## src/rtl/demux1x8x1_collect_if.sv

```systemverilog
// rtl/demux1x8x1_collect_if.sv - Bus bundle for the 1-to-8 serial lane collector.
//
// Signals:
//   In, Sel, In_valid  : serial bit, destination lane and its valid (producer -> block)
//   In_ready           : block can take In/Sel this cycle
//   Out_0 .. Out_7     : registered lane values
//   Lane_mask          : lanes written since the last handoff
//   Out_valid          : all eight lanes written, word offered
//   Out_ready          : consumer takes the word
//   Overwrite          : one-cycle pulse after a write to an already-written lane
// Modports: master drives the producer/consumer side, slave is the collector.
interface demux1x8x1_collect_if;
    logic       In;
    logic [2:0] Sel;
    logic       In_valid;
    logic       In_ready;
    logic       Out_0;
    logic       Out_1;
    logic       Out_2;
    logic       Out_3;
    logic       Out_4;
    logic       Out_5;
    logic       Out_6;
    logic       Out_7;
    logic [7:0] Lane_mask;
    logic       Out_valid;
    logic       Out_ready;
    logic       Overwrite;

    modport master (
        output In, Sel, In_valid, Out_ready,
        input  In_ready, Out_0, Out_1, Out_2, Out_3, Out_4, Out_5, Out_6, Out_7,
        input  Lane_mask, Out_valid, Overwrite
    );

    modport slave (
        input  In, Sel, In_valid, Out_ready,
        output In_ready, Out_0, Out_1, Out_2, Out_3, Out_4, Out_5, Out_6, Out_7,
        output Lane_mask, Out_valid, Overwrite
    );
endinterface

```

## src/rtl/demux1x8x1_collect.sv

```systemverilog
// rtl/demux1x8x1_collect.sv - Routes serial bits into eight lanes and offers the full word.
//
// Ports:
//   clk   : single clock, rising edge
//   rst_n : synchronous active-low reset
//   bus   : demux1x8x1_collect_if.slave (write side In/Sel/In_valid/In_ready,
//           word side Out_0..Out_7/Lane_mask/Out_valid/Out_ready, Overwrite pulse)
// Parameter:
//   CLEAR_ON_READ : 1 clears the lanes when the word is handed off, 0 keeps them
module demux1x8x1_collect #(
    parameter bit CLEAR_ON_READ = 1'b1
) (
    input  logic                      clk,
    input  logic                      rst_n,
    demux1x8x1_collect_if.slave       bus
);

    typedef enum logic [1:0] {
        IDLE    = 2'd0,
        COLLECT = 2'd1,
        FULL    = 2'd2
    } state_t;

    state_t     state;
    state_t     state_next;
    logic [7:0] lanes;
    logic [7:0] lanes_next;
    logic [7:0] mask;
    logic [7:0] mask_next;
    logic       out_valid;
    logic       overwrite;
    logic       overwrite_next;

    always_ff @(posedge clk) begin
        if (!rst_n) begin
            state     <= IDLE;
            lanes     <= 8'h00;
            mask      <= 8'h00;
            out_valid <= 1'b0;
            overwrite <= 1'b0;
        end else begin
            state     <= state_next;
            lanes     <= lanes_next;
            mask      <= mask_next;
            // Out_valid is a flop that mirrors "next state is FULL", so it
            // rises the cycle after the completing write and drops with handoff.
            out_valid <= (state_next == FULL);
            overwrite <= overwrite_next;
        end
    end

    always_comb begin
        state_next     = state;
        lanes_next     = lanes;
        mask_next      = mask;
        overwrite_next = 1'b0;
        case (state)
            IDLE, COLLECT: begin
                if (bus.In_valid) begin
                    lanes_next[bus.Sel] = bus.In;
                    mask_next[bus.Sel]  = 1'b1;
                    overwrite_next      = mask[bus.Sel];
                    state_next          = (mask_next == 8'hFF) ? FULL : COLLECT;
                end
            end
            FULL: begin
                // Writes are ignored here; only the consumer moves us on.
                if (bus.Out_ready) begin
                    state_next = IDLE;
                    mask_next  = 8'h00;
                    if (CLEAR_ON_READ) begin
                        lanes_next = 8'h00;
                    end
                end
            end
            default: begin
                state_next = IDLE;
            end
        endcase
    end

    // Ready is held low while reset is asserted so no producer sees a phantom accept.
    assign bus.In_ready  = rst_n && (state != FULL);
    assign bus.Out_0     = lanes[0];
    assign bus.Out_1     = lanes[1];
    assign bus.Out_2     = lanes[2];
    assign bus.Out_3     = lanes[3];
    assign bus.Out_4     = lanes[4];
    assign bus.Out_5     = lanes[5];
    assign bus.Out_6     = lanes[6];
    assign bus.Out_7     = lanes[7];
    assign bus.Lane_mask = mask;
    assign bus.Out_valid = out_valid;
    assign bus.Overwrite = overwrite;

endmodule

```

## src/flat_wrapper.sv

```systemverilog
// flat-port wrapper written by rule: the top's interface ports become plain ports
module demux1x8x1_collect_flat 
#(
    parameter bit CLEAR_ON_READ = 1'b1
)
  (clk, rst_n, bus_In, bus_Sel, bus_In_valid, bus_Out_ready, bus_In_ready, bus_Out_0, bus_Out_1, bus_Out_2, bus_Out_3, bus_Out_4, bus_Out_5, bus_Out_6, bus_Out_7, bus_Lane_mask, bus_Out_valid, bus_Overwrite);
  demux1x8x1_collect_if bus_i ();
  input  logic clk;
  input  logic rst_n;
  input wire logic [$bits(bus_i.In)-1:0] bus_In;
  input wire logic [$bits(bus_i.Sel)-1:0] bus_Sel;
  input wire logic [$bits(bus_i.In_valid)-1:0] bus_In_valid;
  input wire logic [$bits(bus_i.Out_ready)-1:0] bus_Out_ready;
  output wire logic [$bits(bus_i.In_ready)-1:0] bus_In_ready;
  output wire logic [$bits(bus_i.Out_0)-1:0] bus_Out_0;
  output wire logic [$bits(bus_i.Out_1)-1:0] bus_Out_1;
  output wire logic [$bits(bus_i.Out_2)-1:0] bus_Out_2;
  output wire logic [$bits(bus_i.Out_3)-1:0] bus_Out_3;
  output wire logic [$bits(bus_i.Out_4)-1:0] bus_Out_4;
  output wire logic [$bits(bus_i.Out_5)-1:0] bus_Out_5;
  output wire logic [$bits(bus_i.Out_6)-1:0] bus_Out_6;
  output wire logic [$bits(bus_i.Out_7)-1:0] bus_Out_7;
  output wire logic [$bits(bus_i.Lane_mask)-1:0] bus_Lane_mask;
  output wire logic [$bits(bus_i.Out_valid)-1:0] bus_Out_valid;
  output wire logic [$bits(bus_i.Overwrite)-1:0] bus_Overwrite;
  assign bus_i.In = bus_In;
  assign bus_i.Sel = bus_Sel;
  assign bus_i.In_valid = bus_In_valid;
  assign bus_i.Out_ready = bus_Out_ready;
  assign bus_In_ready = bus_i.In_ready;
  assign bus_Out_0 = bus_i.Out_0;
  assign bus_Out_1 = bus_i.Out_1;
  assign bus_Out_2 = bus_i.Out_2;
  assign bus_Out_3 = bus_i.Out_3;
  assign bus_Out_4 = bus_i.Out_4;
  assign bus_Out_5 = bus_i.Out_5;
  assign bus_Out_6 = bus_i.Out_6;
  assign bus_Out_7 = bus_i.Out_7;
  assign bus_Lane_mask = bus_i.Lane_mask;
  assign bus_Out_valid = bus_i.Out_valid;
  assign bus_Overwrite = bus_i.Overwrite;
  demux1x8x1_collect #(.CLEAR_ON_READ(CLEAR_ON_READ)) u_core (.clk(clk), .rst_n(rst_n), .bus(bus_i));
endmodule
```

## config.mk

```make
export PLATFORM = ihp-sg13g2
export DESIGN_NAME = demux1x8x1_collect_flat
export DESIGN_NICKNAME = d
export VERILOG_FILES = /design/src/rtl/demux1x8x1_collect_if.sv /design/src/rtl/demux1x8x1_collect.sv /design/src/flat_wrapper.sv
export SDC_FILE = /design/constraint.sdc
export NUM_CORES = 1
export LEC_CHECK = 0
export BUFFER_PORTS_ARGS = -buffer_cell sg13g2_buf_2
export CORE_MARGIN = 20
export CORE_UTILIZATION = 25
export DETAILED_ROUTE_END_ITERATION = 8
export PLACE_DENSITY = 0.45
export SLEW_MARGIN = 20
export SYNTH_ARGS = -nofsm -noshare
export SYNTH_HDL_FRONTEND = slang
export SYNTH_SLANG_ARGS = --single-unit
```

## constraint.sdc

```tcl
create_clock -name clk -period 1.1 [get_ports clk]
set_clock_uncertainty 0.2 [all_clocks]
set_input_delay 0.22 -clock clk [delete_from_list [all_inputs] [get_ports clk]]
set_output_delay 0.22 -clock clk [all_outputs]
set_load 0.005 [all_outputs]
```

==> results of run 1 <==
-- cell usage in the layout, fill, tap and decap left out --
cell	n
sg13g2_nor3_2	1
sg13g2_and2_2	2
sg13g2_mux2_1	3
sg13g2_buf_8	2
sg13g2_and3_1	1
sg13g2_a22oi_1	13
sg13g2_nand3b_1	1
sg13g2_dfrbpq_1	17
sg13g2_buf_1	19
sg13g2_dfrbpq_2	2
sg13g2_nor2_1	11
sg13g2_tiehi	19
sg13g2_nor2b_2	4
sg13g2_a21o_2	1
sg13g2_nand2_1	6
sg13g2_nand3_1	2
sg13g2_nand4_1	2
sg13g2_nor2b_1	16
sg13g2_a21oi_1	10
sg13g2_buf_4	6
sg13g2_inv_1	4
sg13g2_o21ai_1	13
sg13g2_and2_1	4
sg13g2_buf_2	31
-- metal layers --
layer	vias to the layer above	share of wire
Metal4	0	0.0094
Metal3	6	0.45
Metal1	555	-
Metal2	416	0.54
Metal5	-	0
-- logic make-up (layout without fill, tap and decap cells) --
group / count (synthesis) / after routing / synth area share
other: 1 / 19 / 0.00380
and+or+nand+nor: 50 / 50 / 0.233
DFF: 19 / 19 / 0.488
AOI/OAI and AO/OA: 37 / 37 / 0.190
buffers and inverters: 11 / 62 / 0.0570
muxes: 3 / 3 / 0.0285
-- worst min path at each step --
stage / slack [ns] / start / depth (start not counted) / endpoint
final: 0.04 / rst_n / 3 / u_core.bus.Out_valid
after global routing: 0.04 / bus_Out_ready / 3 / u_core.bus.Out_valid
after CTS: 0.04 / bus_Out_ready / 3 / u_core.bus.Out_valid
after detailed placement: 0.10 / u_core.lanes[0] / 2 / u_core.lanes[0]
after global placement: 0.1 / u_core.lanes[0] / 2 / u_core.lanes[0]
after floorplan: 0.09 / u_core.bus.Lane_mask[3] / 2 / u_core.bus.Lane_mask[3]
-- where the power goes --
group / switching [W] / internal [W] / total, W
clock: 0.000167 / 0.000170 / 0.000337
sequential: 0.00000671 / 0.000951 / 0.000957
combinational: 0.0000636 / 0.0000592 / 0.000123
total: 0.000237 / 0.00118 / 0.00142
-- cell type report --
type                    count  area share
tie cells                  19      0.0546
clock inverters             1     0.00216
repair buffers             53       0.190
flip-flops and latches     19       0.370
clock buffers               5      0.0287
multi-input cells          90       0.348
inverters                   3     0.00647
-- timing repair --
action	CTS	global route
gates cloned	0	0
setup endpoints to repair	3	18
pin swaps	0	5
gates resized for setup	6	5
setup buffers	4	0
-- registers in the layout, indices dropped and copies added (netlist names) --
name and cells:
u_core.bus.Overwrite 1, u_core.lanes 8, u_core.bus.Out_valid 1, u_core.bus.Lane_mask 8, u_core.state 1
-- stage by stage --
stage	TNS [ns]	power, W
2_1_floorplan	0	0.00104
3_3_place_gp	-1.28	0.00109
3_5_place_dp	-1.39	0.00109
4_1_cts	-0.323	0.00143
5_1_grt	-0.443	0.00148
6_report	-0.0508	0.00142
-- worst reg2reg max path: cells and delay by family (launching register included) --
family          cells  stage delay, ns
flops               1            0.18
buf+inv             3            0.26
compound gates      2            0.18
simple gates        2            0.14
==> metrics.md, run 1 <==
| Metric | Value |
|---|---|
| Core occupancy in the finished layout | 0.350 |
| Cell chosen for the clock root | sg13g2_buf_4 |
| CTS tree | done |
| Number of max-fanout violations in the final report | 0 |
| Dominant cells by area after synthesis | sg13g2_dfrbpq_1, sg13g2_nor2b_1, sg13g2_a22oi_1 |
| Cell type with the highest aggregate area in the netlist | sg13g2_dfrbpq_1 |
| Metal3 Track Usage GR | 0.0618 |
| Launching element of the worst setup path | u_core.bus.Out_valid |
| Max-slew headroom | 0.934 |
| Final period demand of the worst path | 1.15 ns |
| Summed area of non-filler cells in the final layout | ~2500 um2 |
| Final Worst Setup Slack | -0.0508 ns |
| Site Rows | 22 |
| Final Hold Violating Endpoints | 0 |
| Total of endpoints with negative setup slack in the final report | 1 |
| Insertion delay of the later-clocked pin in the worst-skew pair | approximately 0.19 ns |
| Violated checks | negative setup slack |
| Starting utilization of the core area | 0.264 |
| Crit. path cell count | 5 |
| Crit path cell chain | nor2b_2 > buf_2 > buf_8 > nor2b_2 > buf_2 |
| Critical-path cell with the highest stage delay | sg13g2_dfrbpq_2 |
| Worst hold margin | roughly 0.036 ns |
| Post-synthesis cell count | approximately 120 |
| Via count of the first global-routing pass | roughly 1,000 |
| End point of the critical path | bus_In_ready |
| Share of synthesized area occupied by flip-flops and latches | 0.488 |
| Detailed Routing Iterations Pass 1 | 4 |
| Setup crit end kind | primary output |
| Peak Freq | 869 MHz |
| Global-route wire length before repair | between 6 and 7 mm |
| Transition time of the tightest slew-check pin | 0.166 ns |
| Buf/Inv on CP | 3 |
| Port Buffer Count | 26 |
| Arrival time at the worst endpoint | around 0.73 ns |
| Worst reg2reg endpoint | u_core.lanes[7] |
| Share of cells above drive strength 1 | 0.258 |
| Area of the mapped netlist | around 1900 um2 |
| Sum of routed wire length over all layers | approximately 4.2 mm |
| Clock-pin transition on the worst setup and hold timing paths | around 0.04 ns |
| R2R Setup Slk | around 0.01 ns |
| Total half-perimeter wirelength after legalization and detailed placement | around 3.3 mm |
| Routed Antenna Nets | 0 |
| Layout Cells excl Fill | 190 |
| Total Die Area | ~16,000 um2 |
| Ranking of synthesized cells by instance count | sg13g2_dfrbpq_1, sg13g2_nor2b_1, sg13g2_a22oi_1, sg13g2_o21ai_1, sg13g2_nor2_1 |
| YS warnings | 1 |
| RSZ-0062 raised after global routing | yes |
| Sum of Metal4 wire segment lengths after detailed routing | about 40 um |
| Yosys cell types | 22 |
| R2R Path Start | u_core.bus.Out_valid |
| Type of the most critical hold path | in2reg |
| Number of CTS-inserted buffers | 5 |
| Metal4 capacity usage during global routing | 0 |
| Fill count | ~510 |
| Largest net degree at the start of global routing | 9 |
| Placeable core area | 7220 um2 |
| X dimension of the die | about 130 um |
| Busiest layer in global routing | Metal2 |
| Area used by sequential logic in the layout | ~930 um2 |
| Count of H-tree levels built during CTS | 2 |
| Routed wirelength normalized by instance count | around 22 um |
| Vias per inst | ~5.1 |
| Per-instance average area after synthesis | approximately 16 um2 |
| Number of storage elements in the synthesis netlist | 19 |
| Die boundary height | 127 um |
| Req. time, crit path | about 0.68 ns |
| Static power due to leakage | between 200 and 300 nW |
| Fraction of post-synthesis cell area in the top cell type by area | 0.488 |
| Violation count after the first detailed-route iteration | 24 |
| Pre-CTS WS | -0.141 ns |
| Total count of max-transition violations in the final report | 0 |
| # DRC | 0 |
| Delay-heaviest family, CP | buffers and inverters |
| Routability congestion estimate | between 0.4 and 0.5 |
| Hold buffer count at cts | 0 |
| Period utilization | 1.05 |
| Maximum resistive drop on vdd | ~3100 uV |
| CP max stage delay | ~0.19 ns |
| Top-level I/O count | 27 |
| Metal2 WL | approximately 2.2 mm |
| Startpoint types | flop |
| DR vias | 977 |
| Antenna violations before repair | 0 |
| Power density normalized to cell area | ~560 nW/um2 |
| Worst setup path class | reg2out |
| Final net count | roughly 200 |
| Metal2 Track Usage GR | 0.0924 |
| Area taken by multi-input logic gates | ~880 um2 |
| Maximum buffer depth of the clock tree | 2 |
| Area Growth Syn to Fin | 32.3% |
| Number of instances in the placed design | 180 |
| Commonest register cell after synthesis | sg13g2_dfrbpq_1 |
| Total routing usage reported by global routing | 0.0376 |
| Count of clock tree sinks | 19 |
| Taps Inserted | 0 |
| Placed Instance Area | roughly 2400 um2 |
| Total global routing overflow | 0 |
| Worst Path Max Fanout | 2 |
| Number of diodes added for antenna fixing | 0 |
| Number of max-cap violations | 0 |
| Length of routed Metal3 wiring | 1.87 mm |
| Cell depth of the worst flop-to-flop path | 7 |
| Run status | finished with violations |
(Power assumes the default switching activity.)
==> run 2, diff against run 1 <==
--- a/config.mk
+++ b/config.mk
@@ -5,11 +5,11 @@
 export SDC_FILE = /design/constraint.sdc
 export NUM_CORES = 1
 export LEC_CHECK = 0
-export BUFFER_PORTS_ARGS = -buffer_cell sg13g2_buf_2
-export CORE_MARGIN = 20
-export CORE_UTILIZATION = 25
+export CORE_AREA = 20 20 83 86
 export DETAILED_ROUTE_END_ITERATION = 8
-export PLACE_DENSITY = 0.45
+export DIE_AREA = 0 0 103 106
+export DONT_BUFFER_PORTS = 1
+export PLACE_DENSITY = 0.69
 export SLEW_MARGIN = 20
 export SYNTH_ARGS = -nofsm -noshare
 export SYNTH_HDL_FRONTEND = slang
==> metrics.md, run 2 (same netlist as run 1, synthesis figures left out) <==
| Metric | Value |
|---|---|
| Detailed Routing Iterations Pass 1 | 4 |
| Maximum resistive drop on vdd | 4910 uV |
| Hold buffer count at cts | 1 |
| Insertion delay of the later-clocked pin in the worst-skew pair | 0.19 ns |
| Number of max-cap violations | 0 |
| Leading cell type in the layout, fill and taps excluded | sg13g2_tiehi |
| Type of the most critical hold path | in2reg |
| Peak Freq | between 900 and 1000 MHz |
| Fill count | between 200 and 250 |
| Placeable core area | around 3800 um2 |
| Run status | finished with violations |
| X dimension of the die | approximately 100 um |
| Setup crit end kind | flop |
| Total net switching power | between 0.00015 and 0.0002 W |
| Final Worst Setup Slack | between 0.03 and 0.04 ns |
| Via count of the first global-routing pass | between 800 and 900 |
| CP max stage delay | 0.20 ns |
| Pre-CTS WS | -0.00688 ns |
| Total count of max-transition violations in the final report | 0 |
| RSZ-0062 raised after global routing | yes |
| Combinational power share | 0.064 |
| Top-level I/O count | 27 |
| Total half-perimeter wirelength after legalization and detailed placement | between 2 and 3 mm |
| Number of CTS-inserted buffers | 5 |
| Antenna violations before repair | 0 |
| Global-route wire length before repair | about 5.7 mm |
| Total global routing overflow | 0 |
| Largest net degree at the start of global routing | 14 |
| Total Die Area | ~11,000 um2 |
| Most used cells in the layout excluding fill and tap cells | sg13g2_tiehi, sg13g2_dfrbpq_1, sg13g2_nor2b_1 |
| Worst hold margin | -0.0851 ns |
| Req. time, crit path | roughly 0.96 ns |
| Violation count after the first detailed-route iteration | 102 |
| CTS tree | done |
| Sum of routed wire length over all layers | about 3.7 mm |
| Taps Inserted | 0 |
| Share of total power in sequential cells | 0.751 |
| Period utilization | 0.969 |
| Arrival time at the worst endpoint | slightly above 0.9 ns |
| Final period demand of the worst path | ~1.1 ns |
| Routability congestion estimate | a little under 0.5 |
| Total of endpoints with negative setup slack in the final report | 0 |
| Power density normalized to cell area | 583 nW/um2 |
| Maximum buffer depth of the clock tree | 2 |
| Critical-path cell with the highest stage delay | sg13g2_dfrbpq_2 |
| Total routing usage reported by global routing | 0.0491 |
| Final net count | roughly 160 |
| Sum of Metal4 wire segment lengths after detailed routing | 146 um |
| Cell chosen for the clock root | sg13g2_buf_2 |
| Count of H-tree levels built during CTS | 2 |
| Length of routed Metal3 wiring | 1.54 mm |
| Final Hold Violating Endpoints | 18 |
| Startpoint types | flop |
| Switching share of power | 0.152 |
| Number of diodes added for antenna fixing | 0 |
| Number of max-fanout violations in the final report | 0 |
| Max-slew headroom | 0.933 |
| Share of cells above drive strength 1 | 0.147 |
| Vias per inst | between 5 and 6 |
| Worst setup path class | reg2reg |
| # DRC | 0 |
| Transition time of the tightest slew-check pin | approximately 0.17 ns |
| Port Buffer Count | 0 |
| Count of clock tree sinks | 19 |
| Int Pwr | between 0.001 and 0.0015 W |
| Site Rows | 16 |
| Routed Antenna Nets | 0 |
| DR vias | slightly below 900 |
| Starting utilization of the core area | 0.506 |
| Clock power share | 0.185 |
| Area Growth Syn to Fin | 14.4% |
| Die boundary height | between 100 and 150 um |
| Worst Path Max Fanout | 8 |
| Static power due to leakage | roughly 110 nW |
| Violated checks | negative hold slack |
| Crit path cell chain | buf_1 > nor2b_2 > a21o_2 > o21ai_1 > a22oi_1 > nor2b_1 |
| Clock-pin transition on the worst setup and hold timing paths | 0.06 ns |
| Total Neg Setup Slack | 0 ns |
| Metal2 WL | ~2.0 mm |
| Routed wirelength normalized by instance count | between 20 and 25 um |
[run 2: changes by cell type in the layout (fill, tap and decap cells not counted), sizes merged]
cell,change
buf,-41
dlygate4sd3,+1
[run 2: critical path: cells and delay by family, from the launching register on]
kind,cells,cell delay [ns]
compound gates,3,0.35
flops,1,0.20
simple gates,2,0.11
buf+inv,1,0.09
[run 2: final timing paths]
| path | depth (start not counted) | slack, ns | endpoint | start |
|---|---|---|---|---|
| setup reg to reg | 6 | 0.03 | u_core.lanes[7] | u_core.bus.Out_valid |
| hold reg to reg | 2 | 0.12 | u_core.lanes[6] | u_core.lanes[6] |
| setup / recovery | 6 | 0.03 | u_core.lanes[7] | u_core.bus.Out_valid |
| hold / removal | 1 | -0.09 | u_core.lanes[1] | rst_n |
[run 2: through the flow]
step / cells / instance area [um2] / hold WS, ns / power [W] / util
6_report: 150 / 2180 / -0.0851 / 0.00127 / 0.579
5_1_grt: 150 / 2180 / -0.109 / 0.00132 / 0.579
4_1_cts: 150 / 2150 / -0.0900 / 0.00128 / 0.569
3_5_place_dp: 142 / 2060 / 0.118 / 0.00105 / 0.546
3_3_place_gp: 142 / 2060 / 0.113 / 0.00104 / 0.546
2_1_floorplan: 139 / 2040 / 0.0892 / 0.00104 / -
[run 2: power groups by stage]
stage / logic [W] / registers (W) / clock network, W
final: 0.0000819 / 0.000955 / 0.000235
after global routing: 0.0000895 / 0.000955 / 0.000275
after CTS: 0.0000782 / 0.000955 / 0.000246
after detailed placement: 0.0000744 / 0.000971 / 0
after global placement: 0.0000732 / 0.000970 / 0
after floorplan: 0.0000740 / 0.000967 / 0
[run 2: cell type report]
class	instances	area, um2	share of cell area
clock inverters	1	5.44	0.00249
flip-flops and latches	19	934	0.428
tie cells	19	138	0.0631
repair buffers	13	154	0.0706
multi-input cells	90	891	0.408
clock buffers	5	45.4	0.0208
inverters	3	16.3	0.00748
[run 2: routing by layer]
layer / vias to the layer above / part of all wire / track usage
Metal4: 0 / 0.039 / 0
Metal1: 473 / - / -
Metal5: - / 0 / 0
Metal3: 21 / 0.42 / 0.0714
Metal2: 388 / 0.54 / 0.135
[run 2: what timing repair did]
action / 4_1_cts / 5_1_grt
pin swaps: 0 / 3
hold endpoints to repair: 18 / 18
resized for setup: 5 / 9
setup endpoints to repair: 4 / 13
setup buffers: 1 / 0
==> run 3, diff against run 2 <==
--- a/config.mk
+++ b/config.mk
@@ -5,11 +5,13 @@
 export SDC_FILE = /design/constraint.sdc
 export NUM_CORES = 1
 export LEC_CHECK = 0
-export CORE_AREA = 20 20 83 86
+export CELL_PAD_IN_SITES_DETAIL_PLACEMENT = 1
+export CELL_PAD_IN_SITES_GLOBAL_PLACEMENT = 1
+export CORE_MARGIN = 20
+export CORE_UTILIZATION = 42
 export DETAILED_ROUTE_END_ITERATION = 8
-export DIE_AREA = 0 0 103 106
 export DONT_BUFFER_PORTS = 1
-export PLACE_DENSITY = 0.69
+export PLACE_DENSITY = 0.75
 export SLEW_MARGIN = 20
 export SYNTH_ARGS = -nofsm -noshare
 export SYNTH_HDL_FRONTEND = slang
==> metrics.md, run 3 (same netlist as run 1, synthesis figures left out) <==
| Metric | Value |
|---|---|
| Run status | finished with violations |
| Violated checks | negative hold slack |
| Total Die Area | around 12,000 um2 |
| Detailed Routing Iterations Pass 1 | 4 |
| Combinational power share | 0.064 |
| Number of max-cap violations | 0 |
| Total power of the final layout | 0.00128 W |
| Area taken by multi-input logic gates | 876 um2 |
| Site Rows | 17 |
| Total half-perimeter wirelength after legalization and detailed placement | 3.24 mm |
| Int Pwr | between 0.001 and 0.0015 W |
| Maximum buffer depth of the clock tree | 2 |
| CTS tree | done |
| Total routing usage reported by global routing | 0.0518 |
| Total count of max-transition violations in the final report | 0 |
| RSZ-0062 raised after global routing | yes |
| # DRC | 0 |
| Routed Antenna Nets | 0 |
| Number of CTS-inserted buffers | 5 |
| Violation count after the first detailed-route iteration | 65 |
| Worst setup path class | reg2out |
| Routed wirelength normalized by instance count | ~26 um |
| Routability congestion estimate | approximately 0.48 |
| Area Growth Syn to Fin | 14.4% |
| Top-level I/O count | 27 |
| Share of total power in sequential cells | 0.745 |
| Largest net degree at the start of global routing | 14 |
| Die boundary height | around 110 um |
| Type of the most critical hold path | in2reg |
| Worst hold margin | -0.0908 ns |
| Max-slew headroom | 0.931 |
| Total of endpoints with negative setup slack in the final report | 0 |
| Hold buffer count at cts | 1 |
| Global-route wire length before repair | 6.25 mm |
| Port Buffer Count | 0 |
| Setup crit end kind | primary output |
| Clock-pin transition on the worst setup and hold timing paths | 0.07 ns |
| Placed Instance Area | between 2000 and 2500 um2 |
| Cell chosen for the clock root | sg13g2_buf_2 |
| Arrival time at the worst endpoint | ~0.63 ns |
| Startpoint types | flop |
| Peak Freq | 949 MHz |
| Placeable core area | 4320 um2 |
| Maximum resistive drop on vdd | around 4900 uV |
| Insertion delay of the later-clocked pin in the worst-skew pair | ~0.2 ns |
| Taps Inserted | 0 |
| Power density normalized to cell area | slightly below 600 nW/um2 |
| Final Hold Violating Endpoints | 17 |
| Summed area of non-filler cells in the final layout | 2180 um2 |
| Final period demand of the worst path | between 1 and 1.5 ns |
| Number of max-fanout violations in the final report | 0 |
| Number of instances in the placed design | about 140 |
| Static power due to leakage | ~130 nW |
| Clock power share | 0.191 |
| Count of H-tree levels built during CTS | 2 |
| Final net count | roughly 160 |
| Leading cell type in the layout, fill and taps excluded | sg13g2_tiehi |
| Sum of routed wire length over all layers | between 4 and 5 mm |
| Number of diodes added for antenna fixing | 0 |
| Worst Path Max Fanout | 4 |
| Total net switching power | between 0.0002 and 0.00025 W |
| Period utilization | 0.958 |
| Count of clock tree sinks | 19 |
| Fill count | about 310 |
| Switching share of power | 0.159 |
| Antenna violations before repair | 0 |
| Starting utilization of the core area | 0.442 |
| Transition time of the tightest slew-check pin | between 0.15 and 0.2 ns |
| Share of cells above drive strength 1 | 0.118 |
| DR vias | 891 |
| Vias per inst | 5.86 |
| Total global routing overflow | 0 |
| Most used cells in the layout excluding fill and tap cells | sg13g2_tiehi, sg13g2_nor2b_1, sg13g2_dfrbpq_1 |
| Via count of the first global-routing pass | 958 |
| X dimension of the die | 107 um |
| Area used by sequential logic in the layout | 934 um2 |
| Req. time, crit path | ~0.68 ns |
| Layout Cells excl Fill | about 150 |
## run 3: per-layer routing
layer	GRT usage	wire length, um	vias up
Metal5	0	0	-
Metal4	0	34	0
Metal3	0.0784	1700	10
Metal2	0.136	2280	404
Metal1	-	-	477
## run 3: layout make-up
type,count,share of cell area
inverter,3,0.00748
tie,19,0.0631
clock inverter,1,0.00249
multi-input combinational,90,0.401
clock buffer,5,0.0208
sequential,19,0.428
timing repair buffer,15,0.0772
## run 3: critical path: stages, from the launching register on
cell and delay [ns]:
sg13g2_dfrbpq_2 0.20, sg13g2_nor2b_2 0.12, sg13g2_buf_8 0.09, sg13g2_nor2b_2 0.03
## run 3: repair_timing
item                       in CTS  in global routing
pin swaps                       0                  6
setup endpoints to repair       9                 13
hold endpoints to repair       17                 17
resized for setup               4                  6
setup buffers                   0                  2
## run 3: power groups by stage
| stage | logic [W] | clock network, W | registers, W |
|---|---|---|---|
| floorplan | 0.0000740 | 0 | 0.000967 |
| global placement | 0.0000747 | 0 | 0.000971 |
| detailed placement | 0.0000765 | 0 | 0.000971 |
| CTS | 0.0000796 | 0.000252 | 0.000955 |
| global route | 0.0000910 | 0.000277 | 0.000954 |
| finish | 0.0000823 | 0.000245 | 0.000955 |
## run 3: worst paths after layout
| check | startpoint | end | slack [ns] | depth (start not counted) |
|---|---|---|---|---|
| max | u_core.bus.Out_valid | bus_In_ready | 0.05 | 3 |
| min | rst_n | u_core.lanes[1] | -0.09 | 1 |
| max reg2reg | u_core.bus.Lane_mask[2] | u_core.state[0] | 0.06 | 5 |
| min reg2reg | u_core.lanes[3] | u_core.lanes[3] | 0.13 | 2 |
## run 3: stage by stage
| step | util | TNS, ns | setup slack [ns] | hold slack, ns |
|---|---|---|---|---|
| detailed placement | 0.479 | -0.104 | -0.0325 | 0.120 |
| floorplan | - | 0 | 0.00523 | 0.0892 |
| global placement | 0.479 | 0 | 0.00669 | 0.111 |
| finish | 0.506 | 0 | 0.0460 | -0.0908 |
| global route | 0.506 | -0.0625 | -0.0227 | -0.106 |
| CTS | 0.497 | 0 | 0.00419 | -0.0911 |
